File: config.mk
export PLATFORM = ihp-sg13g2
export DESIGN_NAME = soc_timer_peripheral
export DESIGN_NICKNAME = d
export VERILOG_FILES = /design/src/rtl/soc_timer_peripheral.sv
export SDC_FILE = /design/constraint.sdc
export NUM_CORES = 1
export LEC_CHECK = 0
export ABC_CLOCK_PERIOD_IN_PS = 1600
export BUFFER_PORTS_ARGS = -buffer_cell sg13g2_buf_2
export CORE_MARGIN = 17
export CORE_UTILIZATION = 40
export DETAILED_ROUTE_END_ITERATION = 8
export GPL_TIMING_DRIVEN = 0
export SLEW_MARGIN = 20
export SYNTH_ARGS = -nofsm -noshare
export SYNTH_HDL_FRONTEND = slang
export SYNTH_SLANG_ARGS = --single-unit
File: constraint.sdc
create_clock -name clk -period 1.6 [get_ports clk]
set_clock_uncertainty 0.2 [all_clocks]
set_input_delay 0.16 -clock clk [delete_from_list [all_inputs] [get_ports clk]]
set_output_delay 0.16 -clock clk [all_outputs]
set_load 0.02 [all_outputs]
File: src/rtl/soc_timer_peripheral.sv
`default_nettype none
// ---------------------------------------------------------------------------
// soc_timer_peripheral : memory-mapped prescaled 32-bit timer with compare/irq
// Revision: 1.0
// ---------------------------------------------------------------------------
module soc_timer_peripheral #(
  parameter logic [31:0] BASE_ADDR   = 32'h0001_0000,
  parameter int          PRESC_WIDTH = 16
) (
  input  logic        clk,
  input  logic        res_n,
  input  logic [31:0] addr_in,
  input  logic [31:0] write_data,
  input  logic        we,
  output logic [31:0] data_out,
  output logic [31:0] unchanged_value,
  output logic        irq
);

  localparam logic [2:0] OFF_CTRL     = 3'd0;
  localparam logic [2:0] OFF_PRESCALE = 3'd1;
  localparam logic [2:0] OFF_COUNT    = 3'd2;
  localparam logic [2:0] OFF_COMPARE  = 3'd3;
  localparam logic [2:0] OFF_STATUS   = 3'd4;

  logic                   en_q, en_d;
  logic                   auto_q, auto_d;
  logic                   irq_en_q, irq_en_d;
  logic [PRESC_WIDTH-1:0] presc_q, presc_d;
  logic [PRESC_WIDTH-1:0] presc_cnt_q, presc_cnt_d;
  logic [31:0]            count_q, count_d;
  logic [31:0]            compare_q, compare_d;
  logic                   match_q, match_d;
  logic [31:0]            data_out_q;

  logic                   hit;
  logic [2:0]             off;
  logic                   wr_ctrl, wr_presc, wr_count, wr_compare, wr_status;
  logic                   tick;
  logic                   cmp_eq;
  logic [31:0]            presc_ext;
  logic [31:0]            rdata;
  logic                   unused_addr_lsb;

  assign unused_addr_lsb = ^addr_in[1:0];

  assign hit        = (addr_in[31:5] == BASE_ADDR[31:5]);
  assign off        = addr_in[4:2];
  assign wr_ctrl    = we && hit && (off == OFF_CTRL);
  assign wr_presc   = we && hit && (off == OFF_PRESCALE);
  assign wr_count   = we && hit && (off == OFF_COUNT);
  assign wr_compare = we && hit && (off == OFF_COMPARE);
  assign wr_status  = we && hit && (off == OFF_STATUS);

  assign tick   = en_q && (presc_cnt_q == presc_q);
  assign cmp_eq = (count_q == compare_q);

  generate
    if (PRESC_WIDTH < 32) begin : g_presc_pad
      assign presc_ext = {{(32-PRESC_WIDTH){1'b0}}, presc_q};
    end else begin : g_presc_full
      assign presc_ext = presc_q;
    end
  endgenerate

  always_comb begin
    rdata = 32'd0;
    if (hit) begin
      case (off)
        OFF_CTRL:     rdata = {29'd0, irq_en_q, auto_q, en_q};
        OFF_PRESCALE: rdata = presc_ext;
        OFF_COUNT:    rdata = count_q;
        OFF_COMPARE:  rdata = compare_q;
        OFF_STATUS:   rdata = {31'd0, match_q};
        default:      rdata = 32'd0;
      endcase
    end
  end

  // STATUS reports 0 here so unmerged byte lanes write 0 and never clear flags.
  assign unchanged_value = (hit && (off == OFF_STATUS)) ? 32'd0 : rdata;

  // Ordering below encodes the priorities: W1C before tick (set wins),
  // tick before bus writes (COUNT/CTRL writes win).
  always_comb begin
    en_d        = en_q;
    auto_d      = auto_q;
    irq_en_d    = irq_en_q;
    presc_d     = presc_q;
    presc_cnt_d = presc_cnt_q;
    count_d     = count_q;
    compare_d   = compare_q;
    match_d     = match_q;

    if (wr_status && write_data[0]) begin
      match_d = 1'b0;
    end

    if (en_q) begin
      presc_cnt_d = tick ? '0 : presc_cnt_q + PRESC_WIDTH'(1);
    end

    if (tick) begin
      if (cmp_eq) begin
        match_d = 1'b1;
        if (auto_q) begin
          count_d = 32'd0;
        end else begin
          en_d = 1'b0;
        end
      end else begin
        count_d = count_q + 32'd1;
      end
    end

    if (wr_ctrl) begin
      en_d     = write_data[0];
      auto_d   = write_data[1];
      irq_en_d = write_data[2];
    end
    if (wr_presc) begin
      presc_d     = write_data[PRESC_WIDTH-1:0];
      presc_cnt_d = '0;
    end
    if (wr_count) begin
      count_d     = write_data;
      presc_cnt_d = '0;
    end
    if (wr_compare) begin
      compare_d = write_data;
    end
  end

  always_ff @(posedge clk) begin
    if (!res_n) begin
      en_q        <= 1'b0;
      auto_q      <= 1'b0;
      irq_en_q    <= 1'b0;
      presc_q     <= '0;
      presc_cnt_q <= '0;
      count_q     <= 32'd0;
      compare_q   <= 32'd0;
      match_q     <= 1'b0;
      data_out_q  <= 32'd0;
    end else begin
      en_q        <= en_d;
      auto_q      <= auto_d;
      irq_en_q    <= irq_en_d;
      presc_q     <= presc_d;
      presc_cnt_q <= presc_cnt_d;
      count_q     <= count_d;
      compare_q   <= compare_d;
      match_q     <= match_d;
      data_out_q  <= rdata;
    end
  end

  assign data_out = data_out_q;
  assign irq      = match_q & irq_en_q;

endmodule
`default_nettype wire

==> impl_metrics.py, run 1 <==
metrics = {
    "placed_design": {
        "port_buffers": 126,
        "dpl-instance-area_um2": 17500,
        "dp_hpwl_um": 30400,
        "dp.cells": 1212,
        "dp_slack_ns": -1.17,
        "place.gp.congestion": 0.475,
    },
    "worst_setup_path": {
        "cpMaxStageDelayCell": "nand4_1",
        "crit_arrival_ns": 2.05,
        "worstSetupStartpointType": "input port",
        "path_common_cell": "buf_1",
        "required_ns": 1.66,
        "critPathCaptureType": "flip-flop",
        "slowest_delay_ns": 0.19,
        "path_cells": "buf_16 > nor4_2 > nand4_1 > buf_2 > nor3_2 > buf_2 > nand2_2 > buf_2 > buf_8 > buf_2 > nor2b_2 > buf_1 > buf_1 > buf_1 > buf_1 > buf_1 > buf_1 > buf_1 > buf_1 > buf_1 > and2_1",
        "crit_fanout": 3,
        "critPathKind": "in -> reg",
    },
    "cts": {
        "htree_levels": 5,
        "clkLatencyLatePin_ns": 0.38,
        "cts_buffers": 49,
        "root_buffer": "buf_8",
        "cts_tree": "done",
        "clkSinkCount": 132,
        "clk_pin_slew_ns": 0.02,
        "cts_max_path_buffers": 3,
    },
    "timing": {
        "finalCritPeriodShare_pct": 124,
        "setup_viol": 74,
        "drv_fanout": 1,
        "max_slew_margin_pct": 87.5,
        "worstMarginPinSlew_ns": 0.313,
        "max_clock_freq_mhz": 502,
        "period_needed_ns": 1.99,
        "hold_violations": 0,
        "slew_violations": 0,
        "rsz0062_at_grt": "true",
        "holdWs_ns": 0.0330,
        "fin_ws_ns": -0.391,
    },
    "job": {
        "maxCapViolations": 0,
    },
    "power": {
        "netSwitchingFraction_pct": 15.7,
        "peakVddDrop_uv": 9930,
        "p_int_mw": 7.61,
        "combPwrFrac_pct": 3.9,
        "leakagePower_nw": 1090,
        "cellPowerDensity_nw_per_um2": 400,
        "clkPwrFrac_pct": 46.6,
        "p_seq_share_pct": 49.5,
        "p_switching_mw": 1.42,
    },
    "synth": {
        "ys_types": 36,
        "syn_inst": 907,
        "synth_common_cells": "132 x dfrbpq_1, 86 x and2_1, 82 x nor2_1",
        "ys.flop_type": "dfrbpq_1",
        "synth_top_area_share_pct": 43.2,
        "yosysTopAreaCell": "dfrbpq_1",
        "avgSynthCellArea_um2": 16.5,
        "synth_area_leaders": "dfrbpq_1 43%, mux2_1 7.9%, and2_1 5.2%",
        "ys_seq_area_share_pct": 43.2,
        "synth_area_um2": 15000,
        "ys_warn_count": 1,
        "yosysMostFrequentCell": "dfrbpq_1",
        "ys_seq_elements": 132,
    },
    "layout": {
        "design_area_um2": 22600,
        "fillers": 1765,
        "post-route-util_pct": 61.9,
        "nets": 1480,
        "drive_gt1_share_pct": 29.1,
        "syn_to_final_growth_pct": 50.8,
        "diodes": 0,
        "finalNonFillerCells": 1415,
    },
    "die": {
        "core-area_um2": 36500,
        "core.rowCount": 50,
        "taps": 0,
        "io_pins": 132,
        "die_area_um2": 51700,
        "fp.dieH_um": 227,
        "die_w_um": 227,
        "start_util_pct": 41.0,
    },
    "routing": {
        "via_per_inst": 5.92,
        "wl_metal4_um": 3390,
        "vias": 8380,
        "firstDrtPassIters": 5,
        "wirelength_um": 43200,
        "route.detailed.drc": 0,
        "dr_wl_metal3_um": 19200,
        "drtIter0Drc": 596,
        "wl_metal2_um": 20600,
        "drt-wirelength-per-cell_um": 30.5,
        "ant_nets": 0,
    },
    "outcome": {
        "outcome": "finished, violations left",
        "violations": "fanout limit, setup timing",
    },
    "grt": {
        "antenna_found_initial": 0,
        "grt_overflow_total": 0,
        "grt_pass1_vias": 8254,
        "grt_pass1_wl_um": 61200,
        "grt_max_degree": 17,
        "track_usage_pct": 10.6,
    },
    "min_path": {
        "hold_path_class": "in -> reg",
    },
}
==> power groups by stage <==
| stage | clock, mW | sequential, mW | combinational (mW) |
|---|---|---|---|
| 2_1_floorplan | 0 | 4.51 | 0.103 |
| 4_1_cts | 4.24 | 4.47 | 0.313 |
| 3_5_place_dp | 0 | 4.51 | 0.226 |
| 6_report | 4.21 | 4.47 | 0.351 |
| 5_1_grt | 4.40 | 4.47 | 0.379 |
| 3_3_place_gp | 0 | 4.51 | 0.209 |
==> metal layers <==
| metal | share of wire (%) | up-vias | global-route usage, % |
|---|---|---|---|
| Metal1 | - | 4087 | - |
| Metal5 | 0.056 | - | 0 |
| Metal4 | 7.8 | 10 | 0.506 |
| Metal2 | 48 | 3824 | 25.4 |
| Metal3 | 44 | 459 | 17.3 |
==> stage by stage <==
| stage | total power [mW] | TNS (ns) |
|---|---|---|
| 2_1_floorplan | 4.61 | -0.0109 |
| 3_5_place_dp | 4.73 | -80.25 |
| 6_report | 9.03 | -15.01 |
| 4_1_cts | 9.02 | -7.13 |
| 5_1_grt | 9.25 | -20.93 |
| 3_3_place_gp | 4.72 | -35.42 |
==> state kept, by name, summed over array words and instances (netlist names) <==
name	count
irq_en_q	1
presc_cnt_q	16
en_q	1
match_q	1
data_out	32
compare_q	32
presc_q	16
count_q	32
auto_q	1
==> area by class of cell <==
class,instances,area (um^2),share of cell area (%)
clock buffers,49,1500,6.66
flip-flops and latches,132,6490,28.8
multi-input cells,629,7260,32.2
repair buffers,370,4820,21.4
plain buffers,80,1410,6.24
tie cells,132,958,4.24
clock inverters,4,21.8,0.0965
inverters,19,105,0.466
==> repair_timing <==
action	in CTS	in global routing
resized for setup	209	83
hold buffers	38	0
pin swaps	75	83
hold endpoints to repair	87	0
setup buffers	107	62
endpoints found under the setup margin	122	128
==> critical path, delay by kind of cell <==
family	cells	cell delay, ns
buffers and inverters	15	1.23
AND/OR/NAND/NOR	6	0.68
==> kinds of logic (layout without fill, tap and decap cells) <==
logic type             after synthesis  in the layout  synth area share [%]
other                                1            132                0.0485
buffers and inverters              145            522                  10.8
multiplexers                        66             66                  8.13
AND/OR/NAND/NOR                    361            361                  22.1
flip-flops                         132            132                  43.2
AO/OA/AOI/OAI                      135            135                  9.19
XOR/XNOR                            67             67                  6.50
==> layout by cell type, fill, tap and decap left out, types with 16 or more instances in the layout <==
master	Yosys	layout
a22oi_1	50	50
and2_1	86	85
buf_1	64	156
buf_16	3	40
buf_2	21	129
buf_4	19	23
buf_8	19	113
dfrbpq_1	132	118
dlygate4sd3_1	0	38
inv_1	19	22
mux2_1	65	65
nand2_1	37	30
nand3_1	22	22
nand4_1	24	24
nor2_1	82	44
nor2_2	2	40
nor3_1	45	40
nor4_2	4	16
o21ai_1	51	51
tiehi	1	132
xnor2_1	23	23
xor2_1	44	44
==> worst paths after layout <==
kind	from	to	slack [ns]	cells after the start
setup / recovery	addr_in[10]	data_out[1]	-0.39	21
hold / removal	addr_in[18]	count_q[17]	0.03	5
setup reg to reg	count_q[4]	count_q[16]	-0.31	11
hold reg to reg	presc_cnt_q[10]	presc_cnt_q[10]	0.15	2
(Power assumes the default switching activity.)
==> run 2, diff against run 1 <==
- BUFFER_PORTS_ARGS: -buffer_cell sg13g2_buf_2 -> -buffer_cell sg13g2_buf_1
==> impl_metrics.py, run 2 (synthesized netlist as in run 1, its figures left out) <==
metrics = {
    "timing": {
        "rsz0062_at_grt": "true",
        "max_clock_freq_mhz": 527,
        "finalCritPeriodShare_pct": 119,
        "hold_violations": 0,
        "slew_violations": 0,
        "setup_viol": 100,
        "fin_ws_ns": -0.297,
        "holdWs_ns": 0.0456,
        "worstMarginPinSlew_ns": 0.307,
        "tns_ns": -14.03,
        "drv_fanout": 1,
        "max_slew_margin_pct": 87.8,
        "period_needed_ns": 1.90,
    },
    "min_path": {
        "hold_path_class": "in -> reg",
        "whs_path_depth": 4,
        "holdCritStartpoint": "we",
        "worstHoldEndpoint": "en_q",
    },
    "layout": {
        "ff_latch_area_um2": 6490,
        "drive_gt1_share_pct": 23.8,
        "final_cell_mix": "229 x buf_1, 132 x tiehi, 120 x dfrbpq_1",
        "syn_to_final_growth_pct": 50.6,
        "multi_input_area_um2": 7270,
        "diodes": 0,
        "mostFrequentLayoutCell": "buf_1",
        "nets": 1483,
        "fillers": 1767,
    },
    "cts": {
        "clkSinkCount": 132,
        "cts_tree": "done",
        "cts_buffers": 49,
        "clk_pin_slew_ns": 0.03,
        "htree_levels": 5,
        "root_buffer": "buf_8",
        "clkLatencyLatePin_ns": 0.37,
        "cts_max_path_buffers": 3,
    },
    "routing": {
        "wl_metal4_um": 3270,
        "dr_wl_metal3_um": 19200,
        "drtIter0Drc": 707,
        "route.detailed.drc": 0,
        "drt-wirelength-per-cell_um": 31.2,
        "wirelength_um": 44300,
        "ant_nets": 0,
        "vias": 8398,
        "firstDrtPassIters": 5,
        "wl_metal2_um": 21600,
        "via_per_inst": 5.92,
    },
    "die": {
        "die_area_um2": 51700,
        "taps": 0,
        "core-area_um2": 36500,
        "die_w_um": 227,
        "fp.dieH_um": 227,
        "io_pins": 132,
        "start_util_pct": 41.0,
        "core.rowCount": 50,
    },
    "power": {
        "clkPwrFrac_pct": 46.9,
        "cellPowerDensity_nw_per_um2": 401,
        "p_int_mw": 7.59,
        "p_seq_share_pct": 49.4,
        "netSwitchingFraction_pct": 16.1,
        "leakagePower_nw": 1090,
        "peakVddDrop_uv": 9430,
        "combPwrFrac_pct": 3.6,
        "p_switching_mw": 1.46,
    },
    "worst_setup_path": {
        "rr_endpoint": "count_q[20]",
        "path_cells": "buf_4 > xor2_1 > nor4_2 > nand4_1 > buf_1 > nor3_2 > or2_1 > buf_8 > buf_16 > buf_16 > a22oi_1 > a21oi_1",
        "slowest_delay_ns": 0.18,
        "critPathTopFamily": "simple AND/OR/NAND/NOR gates",
        "critPathCaptureType": "flip-flop",
        "worstSetupStartpointType": "flip-flop",
        "required_ns": 1.64,
        "cpMaxStageDelayCell": "nand4_1",
        "reg2reg_setup_slack_ns": -0.30,
        "crit_arrival_ns": 1.93,
        "path_common_cell": "buf_16",
        "critPathKind": "reg -> reg",
        "r2r_cells": 12,
        "critical_path_buf_inv_count": 5,
        "crit_fanout": 8,
        "rr_startpoint": "count_q[5]",
    },
    "grt": {
        "grt_pass1_wl_um": 63800,
        "grt_max_degree": 17,
        "track_usage_pct": 11.0,
        "grt_pass1_vias": 8332,
        "antenna_found_initial": 0,
        "grt_overflow_total": 0,
    },
    "placed_design": {
        "port_buffers": 126,
        "place.gp.congestion": 0.467,
        "dp_hpwl_um": 30600,
        "dp_slack_ns": -1.15,
    },
    "job": {
        "maxCapViolations": 0,
    },
    "outcome": {
        "outcome": "finished, violations left",
        "violations": "fanout limit, setup timing",
    },
}
==> run 2: cell count changes in the layout (fill, tap and decap cells not counted), moves of 2 or more <==
| cell | change |
|---|---|
| dlygate4sd2_1 | +2 |
| nand2_1 | +2 |
| dfrbpq_1 | +2 |
| buf_8 | -4 |
| buf_2 | -72 |
| dfrbpq_2 | -2 |
| nor3_1 | -2 |
| nor3_2 | +2 |
| nand2_2 | -2 |
| buf_1 | +73 |
| buf_16 | +3 |
==> run 2: metrics by stage <==
| step | utilization [%] | area [um^2] | std cells | power [mW] |
|---|---|---|---|---|
| after floorplan | - | 16000 | 1038 | 4.61 |
| after global routing | 61.8 | 22500 | 1418 | 9.26 |
| final | 61.8 | 22500 | 1418 | 9.05 |
| after detailed placement | 47.3 | 17200 | 1212 | 4.72 |
| after global placement | 46.3 | 16900 | 1164 | 4.70 |
| after CTS | 59.4 | 21700 | 1384 | 9.02 |
==> run 2: how the worst max path moves through the flow <==
stage / endpoint / cells past startpoint / from / slack, ns
after floorplan: count_q[0] / 10 / count_q[12] / -0.009
after global placement: count_q[28] / 9 / count_q[21] / -0.44
after detailed placement: count_q[13] / 14 / addr_in[3] / -1.15
after CTS: count_q[27] / 12 / count_q[21] / -0.18
after global routing: count_q[13] / 12 / count_q[5] / -0.37
final: count_q[20] / 12 / count_q[5] / -0.30
==> run 2: power by group through the flow <==
| stage | registers, mW | logic, mW | clock network (mW) |
|---|---|---|---|
| CTS | 4.47 | 0.300 | 4.25 |
| finish | 4.47 | 0.329 | 4.25 |
| detailed placement | 4.51 | 0.212 | 0 |
| global placement | 4.51 | 0.194 | 0 |
| global route | 4.47 | 0.355 | 4.44 |
| floorplan | 4.51 | 0.103 | 0 |
==> run 2: tightest hold or removal path, stage by stage <==
cell and delay, ns:
buf_1 0.13, nand4_1 0.08, buf_1 0.13, o21ai_1 0.08
==> run 2: routing by layer <==
layer,GRT usage [%],vias up,share of wire (%)
Metal1,-,4097,-
Metal2,27.0,3844,49
Metal3,17.4,442,43
Metal4,0.701,15,7.4
Metal5,0,-,0.26
==> run 2: repair_timing <==
item / CTS / global route
hold buffers: 40 / 0
pin swaps: 92 / 55
gates resized for setup: 246 / 106
hold endpoints to repair: 89 / 0
setup buffers: 116 / 60
endpoints found under the setup margin: 122 / 135
==> run 2: area by class of cell <==
cell class | count | share of cell area, %
Multi-Input combinational cell | 629 | 32.3
Clock inverter | 4 | 0.0966
Tie cell | 132 | 4.25
Inverter | 19 | 0.467
Clock buffer | 49 | 6.67
Timing Repair Buffer | 370 | 20.7
Sequential cell | 132 | 28.8
Buffer | 83 | 6.74
==> run 3, diff against run 2 <==
- ABC_AREA: unset -> 1
- REMOVE_ABC_BUFFERS: unset -> 1
==> impl_metrics.py, run 3 <==
metrics = {
    "outcome": {
        "outcome": "finished, violations left",
        "violations": "fanout limit, setup timing",
    },
    "synth": {
        "synth_common_cells": "132 x dfrbpq_1, 125 x inv_1, 102 x a21oi_1",
        "ys_types": 29,
        "synth_area_leaders": "dfrbpq_1 48%, a21oi_1 6.9%, nor2_1 5.2%",
        "yosysMostFrequentCell": "dfrbpq_1",
        "syn_inst": 935,
        "synth_xor_area_share_pct": 3.36,
        "synth-compound-area-share_pct": 18.3,
        "synth_mux_area_share_pct": 0,
        "ys_warn_count": 1,
        "synth_area_um2": 13400,
        "ys.flop_type": "dfrbpq_1",
        "ys_seq_elements": 132,
        "synth-simple-area-share_pct": 20.1,
        "yosysTopAreaCell": "dfrbpq_1",
        "avgSynthCellArea_um2": 14.3,
        "synth_top_area_share_pct": 48.3,
        "synth_comb_area_leader": "simple AND/OR/NAND/NOR gates",
        "ys_seq_area_share_pct": 48.3,
    },
    "layout": {
        "finalNonFillerCells": 1381,
        "mostFrequentLayoutCell": "buf_1",
        "final_cell_mix": "205 x buf_1, 132 x tiehi, 109 x dfrbpq_1",
        "fillers": 1694,
        "diodes": 0,
        "post-route-util_pct": 60.8,
        "syn_to_final_growth_pct": 47.3,
        "nets": 1446,
        "drive_gt1_share_pct": 20.3,
    },
    "cts": {
        "cts_max_path_buffers": 3,
        "clk_pin_slew_ns": 0.03,
        "clkLatencyLatePin_ns": 0.37,
        "root_buffer": "buf_8",
        "cts_tree": "done",
        "cts_buffers": 49,
        "htree_levels": 5,
        "clkSinkCount": 132,
    },
    "routing": {
        "route.detailed.drc": 0,
        "wirelength_um": 38000,
        "dr_wl_metal3_um": 17200,
        "wl_metal4_um": 2050,
        "ant_nets": 0,
        "drtIter0Drc": 512,
        "vias": 8063,
        "wl_metal2_um": 18700,
        "firstDrtPassIters": 5,
        "drt-wirelength-per-cell_um": 27.5,
        "via_per_inst": 5.84,
    },
    "grt": {
        "antenna_found_initial": 0,
        "grt_max_degree": 17,
        "track_usage_pct": 10.4,
        "grt_pass1_vias": 7989,
        "grt_pass1_wl_um": 56000,
        "grt_overflow_total": 0,
    },
    "die": {
        "fp.dieH_um": 217,
        "taps": 0,
        "start_util_pct": 41.3,
        "die_w_um": 217,
        "io_pins": 132,
        "die_area_um2": 47000,
        "core-area_um2": 32400,
        "core.rowCount": 47,
    },
    "timing": {
        "slew_violations": 0,
        "finalCritPeriodShare_pct": 150,
        "drv_fanout": 1,
        "period_needed_ns": 2.40,
        "fin_ws_ns": -0.797,
        "max_clock_freq_mhz": 417,
        "setup_viol": 60,
        "hold_violations": 0,
        "rsz0062_at_grt": "true",
        "worstMarginPinSlew_ns": 0.307,
        "max_slew_margin_pct": 87.8,
    },
    "placed_design": {
        "place.gp.congestion": 0.559,
        "port_buffers": 129,
        "dp.cells": 1182,
        "dp_hpwl_um": 26900,
    },
    "worst_setup_path": {
        "required_ns": 1.65,
        "path_cells": "inv_2 > nor3_2 > nand4_1 > nor3_2 > nand4_1 > nor3_2 > nand4_1 > buf_4 > nor3_2 > nand4_1 > buf_4 > nor3_2 > nand2_1 > nand2_1 > nand3_1 > a21oi_1",
        "path_common_cell": "nor3_2",
        "critPathCaptureType": "flip-flop",
        "worstSetupStartpointType": "flip-flop",
        "crit_fanout": 6,
        "cpMaxStageDelayCell": "dfrbpq_2",
        "critPathKind": "reg -> reg",
        "slowest_delay_ns": 0.20,
        "crit_arrival_ns": 2.44,
    },
    "power": {
        "cellPowerDensity_nw_per_um2": 456,
        "peakVddDrop_uv": 13400,
        "leakagePower_nw": 934,
    },
    "min_path": {
        "hold_path_class": "in -> reg",
    },
    "job": {
        "maxCapViolations": 0,
    },
}
run 3: cell types whose count changed in the layout (fill, tap and decap cells not counted), moves of 22 or more:
cell	previous run	this run
inv_1	22	102
buf_8	109	65
nor2_1	43	70
a21oi_1	11	98
buf_1	229	205
mux2_1	65	0
and2_1	85	1
xor2_1	44	4
o21ai_1	51	73
run 3: metal layers:
metal | GRT usage, % | vias up | share of wire (%)
Metal1 | - | 4048 | -
Metal2 | 24.5 | 3685 | 49
Metal3 | 17.2 | 322 | 45
Metal4 | 0.560 | 8 | 5.4
Metal5 | 0 | - | 0.16
run 3: cell type report:
cell class                 count  area (um^2)  share of cell area, %
multi-input combinational    591         5990                   30.4
timing repair buffer         348         3940                   20.0
inverter                     125          780                   3.96
sequential                   132         6510                   33.0
clock inverter                 4         21.8                  0.111
tie                          132          958                   4.86
clock buffer                  49         1500                   7.63
run 3: worst max-delay path, delay by kind of cell, from the launching register on:
kind / cells / cell delay [ns]
and+or+nand+nor: 12 / 1.48
buffers and inverters: 3 / 0.30
DFF: 1 / 0.20
AOI/OAI and AO/OA: 1 / 0.08
run 3: logic make-up (layout without fill, tap and decap cells):
family                    Yosys count  in the layout
xor gates and xnor gates           31             31
and+or+nand+nor                   313            313
AOI/OAI and AO/OA                 247            247
DFF                               132            132
buffers and inverters             211            526
other                               1            132
run 3: worst paths after layout:
path / startpoint / to / slack [ns] / cells after the start
hold / removal: we / match_q / 0.05 / 5
setup reg to reg: count_q[3] / count_q[31] / -0.80 / 16
setup / recovery: count_q[3] / count_q[31] / -0.80 / 16
hold reg to reg: presc_cnt_q[15] / presc_cnt_q[15] / 0.10 / 1
run 3: stage by stage:
| step | setup TNS [ns] | power (mW) | hold slack (ns) | instance area (um^2) | worst slack [ns] |
|---|---|---|---|---|---|
| 2_1_floorplan | -84.29 | 4.58 | 0.0471 | 13700 | -1.61 |
| 3_3_place_gp | -306.79 | 4.68 | 0.0950 | 14600 | -3.96 |
| 3_5_place_dp | -89.50 | 4.69 | 0.0972 | 15200 | -1.55 |
| 4_1_cts | -33.98 | 8.95 | 0.00531 | 18700 | -0.839 |
| 5_1_grt | -27.81 | 9.19 | 0.0240 | 19700 | -0.928 |
| 6_report | -22.14 | 8.98 | 0.0470 | 19700 | -0.797 |
run 3: power by group:
part	internal [mW]	switching, mW
Combinational	0.128	0.174
Sequential	4.47	0.00000000152
Clock	2.97	1.24
run 3: repair_timing:
item                                   4_1_cts  5_1_grt
setup buffers                              108       38
setup endpoints to repair                  107      152
endpoints found under the hold margin       86        9
pin swaps                                   43       48
resized for setup                          174      148
hold buffers                                40        1
gates cloned                                 0        0
